### config.mk
export PLATFORM = asap7
export DESIGN_NAME = accumulator_n
export DESIGN_NICKNAME = d
export VERILOG_FILES = /design/src/rtl/accumulator_pkg.sv /design/src/rtl/sat_adder_n.sv /design/src/rtl/accumulator_n.sv
export SDC_FILE = /design/constraint.sdc
export NUM_CORES = 1
export LEC_CHECK = 0
export ABC_AREA = 0
export BUFFER_PORTS_ARGS = -buffer_cell BUFx2_ASAP7_75t_R
export CAP_MARGIN = 15
export CORE_UTILIZATION = 50
export CORNER = WC
export DETAILED_ROUTE_END_ITERATION = 10
export HOLD_SLACK_MARGIN = 5.0
export PLACE_DENSITY_LB_ADDON = 0.1
export RECOVER_POWER = 50
export SYNTH_ARGS = -nofsm -noshare
export SYNTH_HDL_FRONTEND = slang
export SYNTH_SLANG_ARGS = --single-unit
### constraint.sdc
# times in ps, capacitances in fF
create_clock -name clk_i -period 3400 [get_ports clk_i]
set_clock_uncertainty 10 [all_clocks]
set_input_delay 170 -clock clk_i [delete_from_list [all_inputs] [get_ports clk_i]]
set_output_delay 170 -clock clk_i [all_outputs]
set_load 1 [all_outputs]
### src/rtl/accumulator_pkg.sv
// Shared types and encodings for the multi-lane accumulator.
package accumulator_pkg;

    // ACC: beats are being summed; HOLD: a finished result waits for the consumer.
    typedef enum logic {
        ACC  = 1'b0,
        HOLD = 1'b1
    } acc_state_e;

    // Arithmetic mode as seen on sat_en_i.
    localparam logic MODE_WRAP = 1'b0;
    localparam logic MODE_SAT  = 1'b1;

endpackage

### src/rtl/sat_adder_n.sv
// Combinational signed adder with selectable wrap or saturate behaviour.
// ovf_o flags signed overflow in wrap mode and clamping in saturate mode;
// both happen under exactly the same condition.
module sat_adder_n #(
    parameter int SIZE = 18
) (
    input  logic signed [SIZE-1:0] in_0_i,
    input  logic signed [SIZE-1:0] in_1_i,
    input  logic                   sat_en_i,
    output logic signed [SIZE-1:0] out_o,
    output logic                   ovf_o
);
    import accumulator_pkg::*;

    localparam logic [SIZE-1:0] MAX_V = {1'b0, {(SIZE-1){1'b1}}};
    localparam logic [SIZE-1:0] MIN_V = {1'b1, {(SIZE-1){1'b0}}};

    logic [SIZE:0] sum_wide;

    // Clamp a one-bit-wider sum back into SIZE bits; the extra sign bit tells
    // which rail was crossed.
    function automatic logic [SIZE-1:0] saturate(input logic [SIZE:0] wide);
        if (wide[SIZE] != wide[SIZE-1]) begin
            return wide[SIZE] ? MIN_V : MAX_V;
        end
        return wide[SIZE-1:0];
    endfunction

    // Sign-extended add, overflow detection and mode select.
    always_comb begin
        sum_wide = {in_0_i[SIZE-1], in_0_i} + {in_1_i[SIZE-1], in_1_i};
        ovf_o    = sum_wide[SIZE] ^ sum_wide[SIZE-1];
        out_o    = (sat_en_i == MODE_SAT) ? saturate(sum_wide) : sum_wide[SIZE-1:0];
    end

endmodule

### src/rtl/accumulator_n.sv
// Multi-lane signed accumulator with per-lane sticky overflow, beat limit,
// a one-entry result holding register and synchronous abort.
module accumulator_n #(
    parameter int SIZE      = 18,
    parameter int LANES     = 4,
    parameter int MAX_BEATS = 256
) (
    input  logic                    clk_i,
    input  logic                    rst_i,
    input  logic                    clear_i,
    input  logic                    sat_en_i,
    input  logic                    in_valid_i,
    output logic                    in_ready_o,
    input  logic [LANES*SIZE-1:0]   in_data_i,
    input  logic                    in_last_i,
    output logic                    out_valid_o,
    input  logic                    out_ready_i,
    output logic [LANES*SIZE-1:0]   out_data_o,
    output logic [LANES-1:0]        out_ovf_o
);
    import accumulator_pkg::*;

    localparam int              DW       = LANES * SIZE;
    localparam int              CNT_W    = $clog2(MAX_BEATS);
    localparam logic [CNT_W-1:0] CNT_LAST = CNT_W'(MAX_BEATS - 1);

    acc_state_e        state_q, state_d;
    logic [DW-1:0]     sum_q, sum_d;
    logic [LANES-1:0]  ovf_q, ovf_d;
    logic [CNT_W-1:0]  cnt_q, cnt_d;
    logic              out_valid_q, out_valid_d;
    logic [DW-1:0]     out_data_q, out_data_d;
    logic [LANES-1:0]  out_ovf_q, out_ovf_d;

    logic [DW-1:0]     add_sum;
    logic [LANES-1:0]  add_ovf;
    logic              accept;
    logic              terminal;

    // One adder per lane: running sum plus the incoming operand.
    for (genvar k = 0; k < LANES; k++) begin : g_lane
        sat_adder_n #(
            .SIZE(SIZE)
        ) u_add (
            .in_0_i  (sum_q[k*SIZE +: SIZE]),
            .in_1_i  (in_data_i[k*SIZE +: SIZE]),
            .sat_en_i(sat_en_i),
            .out_o   (add_sum[k*SIZE +: SIZE]),
            .ovf_o   (add_ovf[k])
        );
    end

    // Ready is low while a result is pending, during an abort and in reset.
    assign in_ready_o = ~(out_valid_q | clear_i | rst_i);
    assign accept     = in_valid_i & in_ready_o;
    assign terminal   = in_last_i | (cnt_q == CNT_LAST);

    // Next-state: abort first, then accumulate or hand the result over.
    always_comb begin
        state_d     = state_q;
        sum_d       = sum_q;
        ovf_d       = ovf_q;
        cnt_d       = cnt_q;
        out_valid_d = out_valid_q;
        out_data_d  = out_data_q;
        out_ovf_d   = out_ovf_q;

        if (clear_i) begin
            state_d     = ACC;
            sum_d       = '0;
            ovf_d       = '0;
            cnt_d       = '0;
            out_valid_d = 1'b0;
            out_data_d  = '0;
            out_ovf_d   = '0;
        end else begin
            case (state_q)
                ACC: begin
                    if (accept) begin
                        if (terminal) begin
                            // Result leaves through the holding register so the
                            // running sums can restart from zero immediately.
                            out_data_d  = add_sum;
                            out_ovf_d   = ovf_q | add_ovf;
                            out_valid_d = 1'b1;
                            state_d     = HOLD;
                            sum_d       = '0;
                            ovf_d       = '0;
                            cnt_d       = '0;
                        end else begin
                            sum_d = add_sum;
                            ovf_d = ovf_q | add_ovf;
                            cnt_d = cnt_q + 1'b1;
                        end
                    end
                end
                HOLD: begin
                    if (out_ready_i) begin
                        out_valid_d = 1'b0;
                        out_data_d  = '0;
                        out_ovf_d   = '0;
                        state_d     = ACC;
                    end
                end
                default: begin
                    state_d = ACC;
                end
            endcase
        end
    end

    // State and output registers with asynchronous reset.
    always_ff @(posedge clk_i or posedge rst_i) begin
        if (rst_i) begin
            state_q     <= ACC;
            sum_q       <= '0;
            ovf_q       <= '0;
            cnt_q       <= '0;
            out_valid_q <= 1'b0;
            out_data_q  <= '0;
            out_ovf_q   <= '0;
        end else begin
            state_q     <= state_d;
            sum_q       <= sum_d;
            ovf_q       <= ovf_d;
            cnt_q       <= cnt_d;
            out_valid_q <= out_valid_d;
            out_data_q  <= out_data_d;
            out_ovf_q   <= out_ovf_d;
        end
    end

    assign out_valid_o = out_valid_q;
    assign out_data_o  = out_data_q;
    assign out_ovf_o   = out_ovf_q;

endmodule

### asap7_excerpts/config.mk
# Some lines of asap7/config.mk
# The design's config.mk overrides what is set with ?=.
export DONT_USE_CELLS          = *x1p*_ASAP7* *xp*_ASAP7*
export DONT_USE_CELLS          += SDF* ICG*
export IO_PLACER_H             ?= M4
export IO_PLACER_V             ?= M5
export MIN_ROUTING_LAYER       ?= M2
export MIN_CLK_ROUTING_LAYER   ?= M4
export MAX_ROUTING_LAYER       ?= M7
### asap7_excerpts/tech.lef
# Some lines of asap7/lef/asap7_tech_1x_201209.lef
LAYER M2
  TYPE ROUTING ;
  DIRECTION HORIZONTAL ;
  WIDTH 0.018 ;
  PITCH 0.045 0.036 ;
END M2
LAYER M3
  TYPE ROUTING ;
  DIRECTION VERTICAL ;
  PITCH 0.036 ;
  WIDTH 0.018 ;
END M3
LAYER M4
  TYPE ROUTING ;
  DIRECTION HORIZONTAL ;
  PITCH 0.048 ;
  WIDTH 0.024 ;
END M4
LAYER M5
  TYPE ROUTING ;
  DIRECTION VERTICAL ;
  PITCH 0.048 ;
  WIDTH 0.024 ;
END M5
LAYER M6
  TYPE ROUTING ;
  DIRECTION HORIZONTAL ;
  PITCH 0.064 ;
  WIDTH 0.032 ;
END M6
LAYER M7
  TYPE ROUTING ;
  DIRECTION VERTICAL ;
  PITCH 0.064 ;
  WIDTH 0.032 ;
  TYPE ROUTING ;
  DIRECTION VERTICAL ;
END M7
# Some lines of asap7/lef/asap7sc7p5t_28_R_1x_220121a.lef
SITE asap7sc7p5t
  CLASS CORE ;
  SIZE 0.054 BY 0.270 ;
END asap7sc7p5t
### asap7_excerpts/setRC.tcl
# Some lines of asap7/setRC.tcl
# Resistance in kohm and capacitance in fF, per um of wire. Final timing uses extracted values instead.
set_layer_rc -layer M2 -resistance 4.62311E-02 -capacitance 1.84542E-01
set_layer_rc -layer M3 -resistance 3.63251E-02 -capacitance 1.53955E-01
set_layer_rc -layer M4 -resistance 2.03083E-02 -capacitance 1.89434E-01
set_layer_rc -layer M5 -resistance 1.93005E-02 -capacitance 1.71593E-01
set_layer_rc -layer M6 -resistance 1.18619E-02 -capacitance 1.76146E-01
set_layer_rc -layer M7 -resistance 1.25311E-02 -capacitance 1.47030E-01
set_wire_rc -signal -resistance 3.23151E-02 -capacitance 1.73323E-01
set_wire_rc -clock -resistance 5.13971E-02 -capacitance 1.44549E-01
### asap7_excerpts/cells.lib
/* Parts of the Liberty data used for synthesis and timing (excerpt, values as in the source).
   Cells: for some kinds of gate, the type with the most instances after synthesis (run 1). It also
   covers part of the worst setup path after layout (run 1). Some of that path's arcs have their
   delay table, in full. Of an arc's conditions, only those that set its delay on the path are kept.
   All files have the units and conditions of the first. Other cells, attributes and tables are
   omitted. */
/* asap7/lib/NLDM/asap7sc7p5t_AO_RVT_SS_nldm_211120.lib.gz */
library (asap7sc7p5t_AO_RVT_SS_nldm_211120) {
  delay_model : table_lookup;
  capacitive_load_unit (1,ff);
  leakage_power_unit : "1pW";
  time_unit : "1ps";
  voltage_unit : "1V";
  nom_temperature : 100;
  nom_voltage : 0.63;
  operating_conditions (PVT_0P63V_100C) {
    process : 1;
    temperature : 100;
    voltage : 0.63;
  }
  lu_table_template (delay_template_7x7_x1) {
    variable_1 : input_net_transition;
    variable_2 : total_output_net_capacitance;
  }
  cell (AO21x1_ASAP7_75t_R) {
    area : 0.08748;
    leakage_power () {
      value : 1595.57;
    }
    pin (Y) {
      direction : output;
      function : "(A1 * A2) + (B)";
    }
    pin (A1) {
      direction : input;
      capacitance : 0.514506;
      rise_capacitance : 0.514506;
      fall_capacitance : 0.50706;
    }
    pin (A2) {
      direction : input;
      capacitance : 0.528252;
      rise_capacitance : 0.528014;
      fall_capacitance : 0.528252;
    }
    pin (B) {
      direction : input;
      capacitance : 0.529141;
      rise_capacitance : 0.525341;
      fall_capacitance : 0.529141;
    }
  }
  cell (AO221x1_ASAP7_75t_R) {
    area : 0.1458;
    pin (Y) {
      direction : output;
      function : "(A1 * A2) + (B1 * B2) + (C)";
      timing () {
        related_pin : "C";
        timing_sense : positive_unate;
        timing_type : combinational;
        when : "(A1 * !A2 * B1 * !B2)";
        cell_fall (delay_template_7x7_x1) {
          index_1 ("5, 10, 20, 40, 80, 160, 320");
          index_2 ("0.72, 1.44, 2.88, 5.76, 11.52, 23.04, 46.08");
          values ( \
            "44.5211, 50.0708, 59.1052, 74.6377, 103.326, 159.32, 270.799", \
            "45.744, 51.2952, 60.3548, 75.8818, 104.581, 160.579, 272.059", \
            "47.9478, 53.4969, 62.5718, 78.1235, 106.804, 162.802, 274.279", \
            "52.3965, 57.9364, 67.005, 82.5627, 111.244, 167.252, 278.733", \
            "60.3718, 66.1051, 75.2431, 90.8903, 119.599, 175.581, 287.059", \
            "71.2987, 77.32, 86.9095, 102.962, 132.137, 188.337, 299.791", \
            "86.3335, 92.8805, 103.001, 119.635, 149.086, 205.603, 317.65" \
          );
        }
      }
    }
    pin (A1) {
      direction : input;
      capacitance : 0.437155;
      rise_capacitance : 0.434319;
      fall_capacitance : 0.437155;
    }
    pin (A2) {
      direction : input;
      capacitance : 0.404668;
      rise_capacitance : 0.403759;
      fall_capacitance : 0.404668;
    }
    pin (B1) {
      direction : input;
      capacitance : 0.483656;
      rise_capacitance : 0.483545;
      fall_capacitance : 0.483656;
    }
    pin (B2) {
      direction : input;
      capacitance : 0.451061;
      rise_capacitance : 0.451061;
      fall_capacitance : 0.44697;
    }
    pin (C) {
      direction : input;
      capacitance : 0.447895;
      rise_capacitance : 0.443705;
      fall_capacitance : 0.447895;
    }
  }
}
/* asap7/lib/NLDM/asap7sc7p5t_INVBUF_RVT_SS_nldm_220122.lib.gz */
library (asap7sc7p5t_INVBUF_RVT_SS_nldm_211120) {
  cell (INVx1_ASAP7_75t_R) {
    area : 0.04374;
    leakage_power () {
      value : 707.158;
    }
    pin (Y) {
      direction : output;
      function : "!A";
    }
    pin (A) {
      direction : input;
      capacitance : 0.578766;
      rise_capacitance : 0.578766;
      fall_capacitance : 0.578112;
    }
  }
}
/* asap7/lib/NLDM/asap7sc7p5t_OA_RVT_SS_nldm_211120.lib.gz */
library (asap7sc7p5t_OA_RVT_SS_nldm_211120) {
  cell (OAI22x1_ASAP7_75t_R) {
    area : 0.1458;
    leakage_power () {
      value : 2409.13;
    }
    pin (Y) {
      direction : output;
      function : "(!A1 * !A2) + (!B1 * !B2)";
    }
    pin (A1) {
      direction : input;
      capacitance : 0.986373;
      rise_capacitance : 0.978498;
      fall_capacitance : 0.986373;
    }
    pin (A2) {
      direction : input;
      capacitance : 1.12479;
      rise_capacitance : 1.12479;
      fall_capacitance : 1.12278;
    }
    pin (B1) {
      direction : input;
      capacitance : 0.900174;
      rise_capacitance : 0.900174;
      fall_capacitance : 0.897666;
    }
    pin (B2) {
      direction : input;
      capacitance : 1.03847;
      rise_capacitance : 1.03847;
      fall_capacitance : 1.02743;
    }
  }
}
/* asap7/lib/NLDM/asap7sc7p5t_SEQ_RVT_SS_nldm_220123.lib */
library (asap7sc7p5t_SEQ_RVT_SS_nldm_220123) {
  cell (DFFASRHQNx1_ASAP7_75t_R) {
    area : 0.37908;
    leakage_power () {
      value : 4004.39;
    }
    pin (QN) {
      direction : output;
      function : "IQN";
    }
    pin (CLK) {
      direction : input;
      capacitance : 0.433982;
      rise_capacitance : 0.433982;
      fall_capacitance : 0.433396;
    }
    pin (D) {
      direction : input;
      capacitance : 0.527811;
      rise_capacitance : 0.527811;
      fall_capacitance : 0.521693;
    }
    pin (RESETN) {
      direction : input;
      capacitance : 0.704025;
      rise_capacitance : 0.704025;
      fall_capacitance : 0.701066;
    }
    pin (SETN) {
      direction : input;
      capacitance : 1.02641;
      rise_capacitance : 1.02641;
      fall_capacitance : 1.0259;
    }
    ff (IQN,IQNN) {
      clear : "!SETN";
      clocked_on : "CLK";
      next_state : "!D";
      preset : "!RESETN";
    }
  }
}
/* asap7/lib/NLDM/asap7sc7p5t_SIMPLE_RVT_SS_nldm_211120.lib.gz */
library (asap7sc7p5t_SIMPLE_RVT_SS_nldm_211120) {
  lu_table_template (delay_template_7x7_x1) {
    variable_1 : input_net_transition;
    variable_2 : total_output_net_capacitance;
  }
  cell (MAJx2_ASAP7_75t_R) {
    area : 0.13122;
    pin (Y) {
      direction : output;
      function : "(A * B) + (A * C) + (B * C)";
      timing () {
        related_pin : "C";
        timing_sense : positive_unate;
        timing_type : combinational;
        when : "(!A * B)";
        cell_fall (delay_template_7x7_x1) {
          index_1 ("5, 10, 20, 40, 80, 160, 320");
          index_2 ("1.44, 2.88, 5.76, 11.52, 23.04, 46.08, 92.16");
          values ( \
            "40.892, 46.3358, 55.2101, 70.5393, 99.1305, 155.212, 266.898", \
            "42.5983, 48.054, 56.9269, 72.2497, 100.85, 156.93, 268.613", \
            "45.5792, 51.0205, 59.9099, 75.2304, 103.833, 159.921, 271.606", \
            "50.9122, 56.3438, 65.2047, 80.5372, 109.147, 165.239, 276.917", \
            "59.708, 65.3224, 74.3325, 89.5988, 118.186, 174.247, 285.928", \
            "71.9974, 77.8851, 87.4384, 103.326, 132.225, 188.419, 300.038", \
            "87.7974, 94.3095, 104.759, 121.036, 150.263, 206.916, 318.54" \
          );
        }
      }
    }
    pin (A) {
      direction : input;
      capacitance : 0.55588;
      rise_capacitance : 0.555594;
      fall_capacitance : 0.55588;
    }
    pin (B) {
      direction : input;
      capacitance : 1.04623;
      rise_capacitance : 1.03783;
      fall_capacitance : 1.04623;
    }
    pin (C) {
      direction : input;
      capacitance : 0.882621;
      rise_capacitance : 0.882621;
      fall_capacitance : 0.880914;
    }
  }
  cell (XNOR2x2_ASAP7_75t_R) {
    area : 0.16038;
    leakage_power () {
      value : 3279.96;
    }
    pin (Y) {
      direction : output;
      function : "(A * B) + (!A * !B)";
    }
    pin (A) {
      direction : input;
      capacitance : 0.902191;
      rise_capacitance : 0.901377;
      fall_capacitance : 0.902191;
    }
    pin (B) {
      direction : input;
      capacitance : 0.858791;
      rise_capacitance : 0.858791;
      fall_capacitance : 0.773648;
    }
  }
}
* Word-level counts from Yosys, hierarchy flattened
Index checks and enable logic that the tools add are counted. W data, S select, Z words.
Word-level totals: output and inout bits 78, bits in registers 162
Operators by class: equality and inequality tests 9, bitwise logic cells 11, muxes and demuxes 52, add/sub/neg operators 5, reduce and logical (&&, ||, !) cells 3
Operator list (count):
- $mux W72 | 8
- $mux W18 | 16
- $pmux W72 S2 | 1
- $add A18 B18 Y19 | 4
- $mux W4 | 8
- $mux W8 | 4
- $mux W1 | 12
- $ne A3 B3 Y1 const B | 3
- $add A8 B1 Y8 const B | 1
- $eq A8 B8 Y1 const B | 1
- $pmux W4 S2 | 1
- $ne A1 B1 Y1 | 4
- $or A4 B4 Y4 | 1
- $pmux W1 S2 | 2
- $xor A1 B1 Y1 | 4
- $or A1 B1 Y1 | 3
- $reduce_and A3 Y1 | 1
- $ne A2 B2 Y1 const B | 1
- $not A1 Y1 | 2
- $reduce_and A2 Y1 | 1
- $reduce_bool A2 Y1 | 1
- $and A1 B1 Y1 | 1

* Depth between registers and ports, before layout
Gate-level depths: netlist (run 1).
depth in word-level cells 9, depth in mapped cells 16, mapped depth without buffers 16

* Hierarchy
Synthesis (run 1) repeated with hierarchy kept, for this count alone.
Unflattened totals: cells, all modules 1347, area total of the unflattened synthesis 178.459 sq um
Modules (own cells, without submodules):
- accumulator_n | instances 1, cells an instance 767, area an instance 110.283 sq um, seq. area each 61.411 sq um
- sat_adder_n | instances 4, cells an instance 145, area an instance 17.044 sq um, seq. area each 0.000 sq um

* Worst setup path after synthesis (run 1)
No wires, ideal clock.
path type input port to flip-flop, start point in rst_i, end point reg sum_q[33], arrival 1402.3 ps, stages on the path 9, slack 1949.2 ps, library setup time 38.5 ps, cell sequence INVx1 -> AND3x1 -> AND3x1 -> NOR2x1 -> OR3x1 -> BUFx4f -> BUFx4f -> OR4x1 -> NAND3x1
Between the ends: word-level cells in the longest chain between the ends 5
Ends and longest elaborated chain:
- start: declaration | line accumulator_n.sv:9 | input logic rst_i,
- $or A1 B1 Y1 | line accumulator_n.sv:54 | assign in_ready_o = ~(out_valid_q | clear_i | rst_i);
- $not A1 Y1 | line accumulator_n.sv:54
- named net in_ready_o | line accumulator_n.sv:13 | output logic in_ready_o,
- $and A1 B1 Y1 | line accumulator_n.sv:55 | assign accept = in_valid_i & in_ready_o;
- $reduce_bool A2 Y1 (no line)
- $reduce_and A2 Y1 (no line)
- end signal: assignment | line accumulator_n.sv:124 | sum_q <= sum_d;
- end: declaration | line accumulator_n.sv:28 | logic [DW-1:0] sum_q, sum_d;
The timed path passes the listed nets, and every way through them passes these cells. A chain may end at the register's enable or synchronous reset.

* Final worst setup path (run 1)
start point reg sum_q[27], end point reg sum_q[29]
Between the ends: word-level cells in the longest chain between the ends 9, elaborated cells between the ends (all ways) 11, classes of those cells add/sub (1); eq/ne (1); mux (9)
Ends and longest elaborated chain:
- $add A18 B18 Y19 * | line sat_adder_n.sv:31 | sum_wide = {in_0_i[SIZE-1], in_0_i} + {in_1_i[SIZE-1], in_1_i};
- $mux W18 / $ne A1 B1 Y1 (equally long branches) | line sat_adder_n.sv:24, sat_adder_n.sv:23
- $mux W18 / $mux W1 (equally long branches) | line sat_adder_n.sv:23 | if (wide[SIZE] != wide[SIZE-1]) begin
- $mux W18 | line sat_adder_n.sv:26 | return wide[SIZE-1:0];
- $mux W18 * | line sat_adder_n.sv:33 | out_o = (sat_en_i == MODE_SAT) ? saturate(sum_wide) : sum_wide[SIZE-1:0];
- $mux W72 * | line accumulator_n.sv:80 | if (terminal) begin
- $mux W72 * | line accumulator_n.sv:79 | if (accept) begin
- $mux W72 * | line accumulator_n.sv:77 | case (state_q)
- $mux W72 * | line accumulator_n.sv:68 | if (clear_i) begin
Mark *: on every way between the ends. The rest lies on a longest branch, timed or not. The select of a mux whose other input is x is not followed.

* Use of the excerpt's cells after synthesis (run 1)
Instances and area:
- INVx1 | count 186, total area 8.136 sq um
- DFFASRHQNx1 | count 162, total area 61.411 sq um
- XNOR2x2 | count 91, total area 14.595 sq um
- OAI22x1 | count 89, total area 12.976 sq um
- AO21x1 | count 54, total area 4.724 sq um
- MAJx2 | count 51, total area 6.692 sq um
- AO221x1 | count 46, total area 6.707 sq um
- other types (35) | count 427, total area 45.679 sq um
- all cells | count 1106, total area 160.919 sq um

* Worst setup path after layout (run 1), arc by arc
With extracted wires. A load is pins plus wire; the timer also models wire resistance, so a delay can differ from the table's value at that load.
Start of the path: path type flip-flop to flip-flop, clock arrival at the launching flip-flop 127.3 ps
Arc by arc:
- DFFASRHQNx1 | pins CLK -> QN, edge in and out rise -> rise, input wire delay 0.0 ps, input slew 26.6 ps, fanout 2, load capacitance 1.67 fF, cell delay 93.5 ps, output arrival 220.8 ps
- INVx1 | pins A -> Y, edge in and out rise -> fall, input wire delay 0.1 ps, input slew 45.0 ps, fanout 4, load capacitance 2.31 fF, cell delay 29.9 ps, output arrival 250.8 ps
- OA211x2 | pins C -> Y, edge in and out fall -> fall, input wire delay 0.2 ps, input slew 33.8 ps, fanout 1, load capacitance 0.65 fF, cell delay 61.9 ps, output arrival 312.8 ps
- AO21x1 | pins B -> Y, edge in and out fall -> fall, input wire delay 0.1 ps, input slew 20.2 ps, fanout 3, load capacitance 2.70 fF, cell delay 46.4 ps, output arrival 359.3 ps
- MAJx2 | pins C -> Y, edge in and out fall -> fall, input wire delay 0.2 ps, input slew 35.2 ps, fanout 1, load capacitance 1.10 fF, cell delay 48.3 ps, output arrival 407.8 ps
- MAJx2 | pins C -> Y, edge in and out fall -> fall, input wire delay 0.1 ps, input slew 17.1 ps, fanout 2, load capacitance 1.26 fF, cell delay 44.0 ps, output arrival 451.9 ps
- AO221x1 | pins C -> Y, edge in and out fall -> fall, input wire delay 0.1 ps, input slew 17.9 ps, fanout 1, load capacitance 0.95 fF, cell delay 49.3 ps, output arrival 501.2 ps
- AO21x1 | pins B -> Y, edge in and out fall -> fall, input wire delay 0.1 ps, input slew 21.3 ps, fanout 2, load capacitance 1.60 fF, cell delay 40.7 ps, output arrival 542.0 ps
- AND2x2 | pins A -> Y, edge in and out fall -> fall, input wire delay 0.1 ps, input slew 24.2 ps, fanout 2, load capacitance 1.63 fF, cell delay 37.1 ps, output arrival 579.2 ps
- MAJx2 | pins C -> Y, edge in and out fall -> fall, input wire delay 0.1 ps, input slew 16.5 ps, fanout 1, load capacitance 1.11 fF, cell delay 43.3 ps, output arrival 622.6 ps
- MAJx2 | pins C -> Y, edge in and out fall -> fall, input wire delay 0.1 ps, input slew 17.2 ps, fanout 1, load capacitance 1.70 fF, cell delay 45.7 ps, output arrival 668.4 ps
- FAx1 | pins CI -> SN, edge in and out fall -> rise, input wire delay 0.1 ps, input slew 20.4 ps, fanout 6, load capacitance 4.27 fF, cell delay 152.4 ps, output arrival 820.9 ps
- AND3x1 | pins A -> Y, edge in and out rise -> rise, input wire delay 0.4 ps, input slew 208.9 ps, fanout 16, load capacitance 11.94 fF, cell delay 145.6 ps, output arrival 966.9 ps
- NOR2x1 | pins A -> Y, edge in and out rise -> fall, input wire delay 0.5 ps, input slew 185.9 ps, fanout 1, load capacitance 0.56 fF, cell delay 46.3 ps, output arrival 1013.7 ps
- OA211x2 | pins B -> Y, edge in and out fall -> fall, input wire delay 0.1 ps, input slew 45.6 ps, fanout 1, load capacitance 0.70 fF, cell delay 63.5 ps, output arrival 1077.3 ps
- AO21x1 | pins B -> Y, edge in and out fall -> fall, input wire delay 0.1 ps, input slew 23.3 ps, fanout 1, load capacitance 0.51 fF, cell delay 34.3 ps, output arrival 1111.7 ps
- OR2x2 | pins A -> Y, edge in and out fall -> fall, input wire delay 0.0 ps, input slew 13.2 ps, fanout 1, load capacitance 0.63 fF, cell delay 34.7 ps, output arrival 1146.5 ps
At the end point: arrival 1146.5 ps, required time 3508.7 ps, slack 2362.2 ps

==> results of run 1 <==
## stage by stage
step	instance area, um^2	total power, mW	utilization, %	cells	hold WS [ps]
global placement	180.0	0.1030	56.53	1515	71.74
global route	185.7	0.1459	58.29	1547	73.66
finish	185.7	0.1407	58.29	1547	72.38
CTS	185.8	0.1412	58.33	1547	52.97
floorplan	168.0	0.09417	-	1267	69.06
detailed placement	180.0	0.1032	56.53	1515	72.69
## power groups by stage
| stage | registers, mW | clock network (mW) | logic (mW) |
|---|---|---|---|
| 6_report | 0.0400 | 0.0380 | 0.0627 |
| 3_3_place_gp | 0.0406 | 0 | 0.0624 |
| 5_1_grt | 0.0404 | 0.0399 | 0.0656 |
| 2_1_floorplan | 0.0402 | 0 | 0.0540 |
| 4_1_cts | 0.0400 | 0.0384 | 0.0628 |
| 3_5_place_dp | 0.0407 | 0 | 0.0625 |
## worst min-delay path by stage
stage | start | to | cells after the start
after floorplan | cnt_q[7] | cnt_q[7] | 1
after global placement | sum_q[55] | sum_q[55] | 1
after detailed placement | out_data_o[17] | out_data_o[17] | 1
after CTS | rst_i | out_data_o[30] | 2
after global routing | out_ready_i | state_q | 3
final | out_data_o[44] | out_data_o[44] | 1
## cell type report
class | count | area (um^2)
fillers | 1745 | 132.9
multi-input cells | 708 | 87.33
flip-flops and latches | 162 | 61.41
repair buffers | 165 | 12.10
inverters | 186 | 8.136
tie cells | 162 | 7.086
well taps | 132 | 3.849
clock buffers | 18 | 3.441
clock inverters | 14 | 2.304
## per-layer routing
layer | vias up | part of all wire [%] | global-route usage [%]
M7 | - | 0 | 0
M6 | 0 | 0 | 0
M5 | 0 | 3.1 | 2.667
M4 | 105 | 10 | 2.635
M3 | 671 | 48 | 21.17
M2 | 6492 | 39 | 26.44
M1 | 4213 | - | -
## logic make-up after synthesis
family                     Yosys count  share of synthesized area [%]
DFF                                162                          38.16
xor gates and xnor gates           125                          12.48
other                                1                        0.02718
buffers and inverters              235                          7.547
adders and majority gates           59                          5.174
AOI/OAI and AO/OA                  334                          25.93
and+or+nand+nor                    190                          10.68
## layout by cell type (no fill, tap or decap), types with 2 or more instances in the layout
cell	instances
INVx1	186
BUFx2	163
DFFASRHQNx1	162
TIEHIx1	162
XNOR2x2	91
OAI22x1	89
AO21x1	53
OA21x2	52
MAJx2	51
AO221x1	46
NAND2x1	41
AND2x2	38
XOR2x2	32
NOR2x1	31
OAI21x1	29
AND3x1	28
OR3x1	17
OA211x2	17
OR2x2	16
BUFx10	16
AO22x1	14
AOI21x1	9
AO32x1	8
AND4x1	8
FAx1	8
AOI22x1	5
OR4x1	4
CKINVDCx5p33	4
AOI211x1	3
INVx4	3
INVx5	3
XNOR2x1	2
OA22x2	2
AO211x2	2
AO31x2	2
NAND3x1	2
INVx6	2
BUFx3	2
## worst register-to-register path: stages, from the launching register on
cell,delay [ps]
DFFASRHQNx1,94
INVx1,30
OA211x2,62
AO21x1,46
MAJx2,48
MAJx2,44
AO221x1,49
AO21x1,41
AND2x2,37
MAJx2,43
MAJx2,46
FAx1,153
AND3x1,146
NOR2x1,47
OA211x2,64
AO21x1,34
OR2x2,35
## flip-flops by register name, summed over array words and instances, names as in the netlist
signal	cells
out_ovf_o	4
state_q	1
out_valid_o	1
sum_q	72
out_data_o	72
cnt_q	8
ovf_q	4
==> results.json, run 1 <==
{
  "rows": 66,
  "path_delay_family": "adder cells",
  "viasPerCell": 7.421,
  "drc_errors": 0,
  "clockPowerShare_pct": 27.0,
  "nets": 1489,
  "syn_avg_cell_area_um2": 0.1455,
  "path_class": "register to register",
  "grt_pass1_vias": 10439,
  "r2r_end": "sum_q[29]",
  "syn_area_um2": 160.9,
  "core_area_um2": 318.5,
  "gp_congestion": 0.5577,
  "cts_root_buf": "BUFx4",
  "reg2reg_setup_slack_ps": 2362,
  "holdBufCountCts": 0,
  "die_w_um": 19.94,
  "path_cells": "INVx1 > OA211x2 > AO21x1 > MAJx2 > MAJx2 > AO221x1 > AO21x1 > AND2x2 > MAJx2 > MAJx2 > FAx1 > AND3x1 > NOR2x1 > OA211x2 > AO21x1 > OR2x2",
  "grt_pass1_wl_mm": 5.404,
  "pre_cts_ws_ps": 2303,
  "cts_tree": "done",
  "yosysSeqAreaShare_pct": 38.16,
  "reg2regPathDepth": 16,
  "rsz0062_at_grt": "no",
  "postCtsSetupRepairBufs": 0,
  "cp.depth": 16,
  "fin_crit_sh_pct": 30.52,
  "power_density_nw_per_um2": 757.8,
  "finalSetupTns_ps": 0,
  "pwr-share-comb_pct": 44.6,
  "drv_cap": 0,
  "wl_m4_um": 356,
  "path_clk_slew_ps": 27,
  "hold_class": "register to register",
  "drtAntennaViolNets": 0,
  "synth_top_cells_by_area": "DFFASRHQNx1 (38%), XNOR2x2 (9.1%), OAI22x1 (8.1%)",
  "yosys.area.top_type_share_pct": 38.16,
  "maxSlewHeadroom_pct": -66.74,
  "async_flop_share_pct": 100.0,
  "grt_overflow": 0,
  "fmax_mhz": 963.6,
  "synth_warnings": 1,
  "cp.arrival_ps": 1147,
  "dieArea_um2": 397.6,
  "setup-violations-final": 0,
  "num_antenna_cells": 0,
  "end_kind": "register",
  "final_layout_size_suffix_gt1_share_pct": 35.62,
  "ctsResizeCount": 0,
  "synth_common_cells": "INVx1 (186), DFFASRHQNx1 (162), XNOR2x2 (91)",
  "r2r-start": "sum_q[27]",
  "cts_made_buffers": 17,
  "violations": "max-slew violations",
  "dr_total_vias": 11481,
  "htree_levels": 4,
  "setup_slack_ps": 2362,
  "path_buf_inv": 1,
  "clockBufferDepth": 2,
  "syn-instance-count": 1106,
  "required_ps": 3509,
  "die_h_um": 19.94,
  "initial_core_util_pct": 50.52,
  "drtPass1Iterations": 4,
  "ir_worst_vdd_v": 0.0002986,
  "crit_path_max_fanout": 16,
  "track_usage_pct": 10.79,
  "synth-main-ff-cell": "DFFASRHQNx1",
  "drt_wl_total_mm": 3.476,
  "switching_share_pct": 38.29,
  "max_stage_delay_ps": 152,
  "synth_cell_types": 42,
  "synth_seq_cells": 162,
  "critical_path.startpoint": "sum_q[27]",
  "cts_sinks": 162,
  "wl_m3_mm": 1.661,
  "p_sw_mw": 0.05388,
  "drt_iter0_markers": 281,
  "io_buffers": 156,
  "critical-path-slowest-cell": "FAx1",
  "tightest_slew_ps": 533.6,
  "worst_path_most_repeated_cell": "MAJx2",
  "grt_max_degree": 73,
  "dp_hpwl_mm": 2.513,
  "seq_power_share_pct": 28.5,
  "intPower_mw": 0.08496,
  "leakage_nw": 1870,
  "insertion_delay_ps": 128,
  "crit_end": "sum_q[29]",
  "routedWlPerCell_um": 2.247,
  "pin_count": 157,
  "wl_m2_mm": 1.350,
  "hold_viol": 0,
  "synth.most_common_cell": "INVx1",
  "yosysTopAreaCell": "DFFASRHQNx1",
  "drv_slew": 168,
  "syn_to_final_growth_pct": 15.38,
  "finalCriticalPeriod_ps": 1038,
  "status": "finished with violations",
  "cp-start-kind": "register"
}
Note: power is estimated with default switching activity, not from simulation.
==> run 2: changes to the inputs <==
clock period = 1045 ps   (was 3400 ps; I/O delays follow)
==> results.json, run 2 (synthesized netlist as in run 1, its figures left out) <==
{
  "cts_sinks": 162,
  "rsz0062_at_grt": "no",
  "final_common_cell": "BUFx2",
  "wl_m3_mm": 1.730,
  "cts_tree": "done",
  "drtPass1Iterations": 4,
  "viasPerCell": 7.395,
  "hold_class": "input port to register",
  "fmax_mhz": 1010,
  "drv_cap": 0,
  "dp_hpwl_mm": 2.504,
  "ir_worst_vdd_v": 0.001071,
  "dp_cells": 1523,
  "grt_max_degree": 89,
  "violations": "max-slew violations",
  "path_class": "register to register",
  "power_density_nw_per_um2": 2479,
  "leakage_nw": 1907,
  "instances_no_fill": 1569,
  "nets": 1512,
  "insertion_delay_ps": 127,
  "place_area_um2": 180.7,
  "required_ps": 1152,
  "use_m2_pct": 25.00,
  "routedWlPerCell_um": 2.235,
  "drt_iter0_markers": 326,
  "hold_viol": 0,
  "dr_total_vias": 11603,
  "setup_slack_ps": 54.97,
  "io_buffers": 156,
  "clockBufferDepth": 2,
  "setup-violations-final": 0,
  "cp-start-kind": "register",
  "die_h_um": 19.94,
  "use_m3_pct": 22.03,
  "final_layout_size_suffix_gt1_share_pct": 36.60,
  "grt_overflow": 0,
  "end_kind": "register",
  "gp_congestion": 0.5713,
  "grt_pass1_vias": 10635,
  "status": "finished with violations",
  "drtAntennaViolNets": 0,
  "busiest_layer": "M2",
  "finalCriticalPeriod_ps": 990.0,
  "max_stage_delay_ps": 141,
  "grtUsagem4_pct": 2.705,
  "worst_path_most_repeated_cell": "MAJx2",
  "maxSlewHeadroom_pct": -91.96,
  "wl_m4_um": 333,
  "path_buf_inv": 1,
  "finalSetupTns_ps": 0,
  "critical-path-slowest-cell": "AND3x1",
  "drv_slew": 89,
  "core_area_um2": 318.5,
  "pre_cts_ws_ps": 67.63,
  "num_antenna_cells": 0,
  "final_cell_mix": "BUFx2 (187), INVx1 (186), DFFASRHQNx1 (162), TIEHIx1 (162), XNOR2x2 (91)",
  "tightest_slew_ps": 614.3,
  "syn_to_final_growth_pct": 16.19,
  "dieArea_um2": 397.6,
  "cts_made_buffers": 17,
  "initial_core_util_pct": 50.52,
  "cp.arrival_ps": 1097,
  "drc_errors": 0,
  "pin_count": 157,
  "grt_pass1_wl_mm": 5.426,
  "cts_root_buf": "BUFx4",
  "stdcell_area_um2": 187.0,
  "path_cells": "INVx1 > OA211x2 > AO21x1 > MAJx2 > MAJx2 > AO221x1 > AO21x1 > AND2x2 > MAJx2 > MAJx2 > FAx1 > AND3x1 > NOR2x1 > OA211x2 > AO21x1 > OR2x2",
  "fin_crit_sh_pct": 94.74,
  "path_clk_slew_ps": 25,
  "track_usage_pct": 10.80,
  "htree_levels": 4,
  "fin_util_pct": 58.70,
  "fill_cells": 1752,
  "path_delay_family": "adder cells",
  "crit_path_max_fanout": 16,
  "drt_wl_total_mm": 3.506,
  "die_w_um": 19.94,
  "wl_m2_mm": 1.314,
  "rows": 66
}
-- run 2: changes by cell type in the layout (fill, tap and decap cells not counted), sizes merged --
cell	before	now
BUF	183	214
CKINVDC	4	0
INV	196	191
-- run 2: final timing paths --
check,to,slack (ps),cells after the start,from
setup / recovery,sum_q[29],55,16,sum_q[28]
hold / removal,out_data_o[0],18,5,in_data_i[0]
setup reg to reg,sum_q[29],55,16,sum_q[28]
hold reg to reg,out_ovf_o[2],72,1,out_ovf_o[2]
max in group asynchronous,out_data_o[63],688,5,rst_i
min in group asynchronous,out_data_o[37],94,5,rst_i
-- run 2: layout make-up --
type,count,area [um^2],share of cell area [%]
tie,162,7.086,3.790
timing repair buffer,188,13.84,7.400
sequential,162,61.41,32.84
multi-input combinational,708,87.33,46.71
inverter,186,8.136,4.351
tap,132,3.849,2.059
clock buffer,26,4.884,2.612
clock inverter,5,0.4374,0.2339
-- run 2: per-stage QoR --
stage	hold WS (ps)	power, mW
4_1_cts	12.16	0.4652
3_3_place_gp	71.85	0.3316
6_report	18.49	0.4634
5_1_grt	11.06	0.4800
3_5_place_dp	72.81	0.3321
2_1_floorplan	69.06	0.3026
-- run 2: routing by layer --
layer | up-vias | share of wire, %
M3 | 661 | 49
M6 | 0 | 0
M7 | - | 0
M1 | 4259 | -
M4 | 113 | 9.5
M2 | 6570 | 37
M5 | 0 | 3.6
-- run 2: where the power goes --
group / internal (mW) / total (mW) / leakage, nW / switching (mW)
Clock: 0.0767 / 0.132 / 106 / 0.0552
Combinational: 0.102 / 0.202 / 1490 / 0.0985
Sequential: 0.115 / 0.130 / 311 / 0.0143
-- run 2: worst reg2reg max path, stage delays in order, from the launching register on --
cell and delay (ps):
DFFASRHQNx1 102, INVx1 30, OA211x2 52, AO21x1 47, MAJx2 48, MAJx2 44
AO221x1 48, AO21x1 40, AND2x2 37, MAJx2 43, MAJx2 45, FAx1 114
AND3x1 141, NOR2x1 48, OA211x2 64, AO21x1 34, OR2x2 35
-- run 2: what timing repair did --
| item | CTS | global route |
|---|---|---|
| setup buffers | 0 | 0 |
| endpoints found under the hold margin | 62 | 0 |
| hold buffers | 15 | 0 |
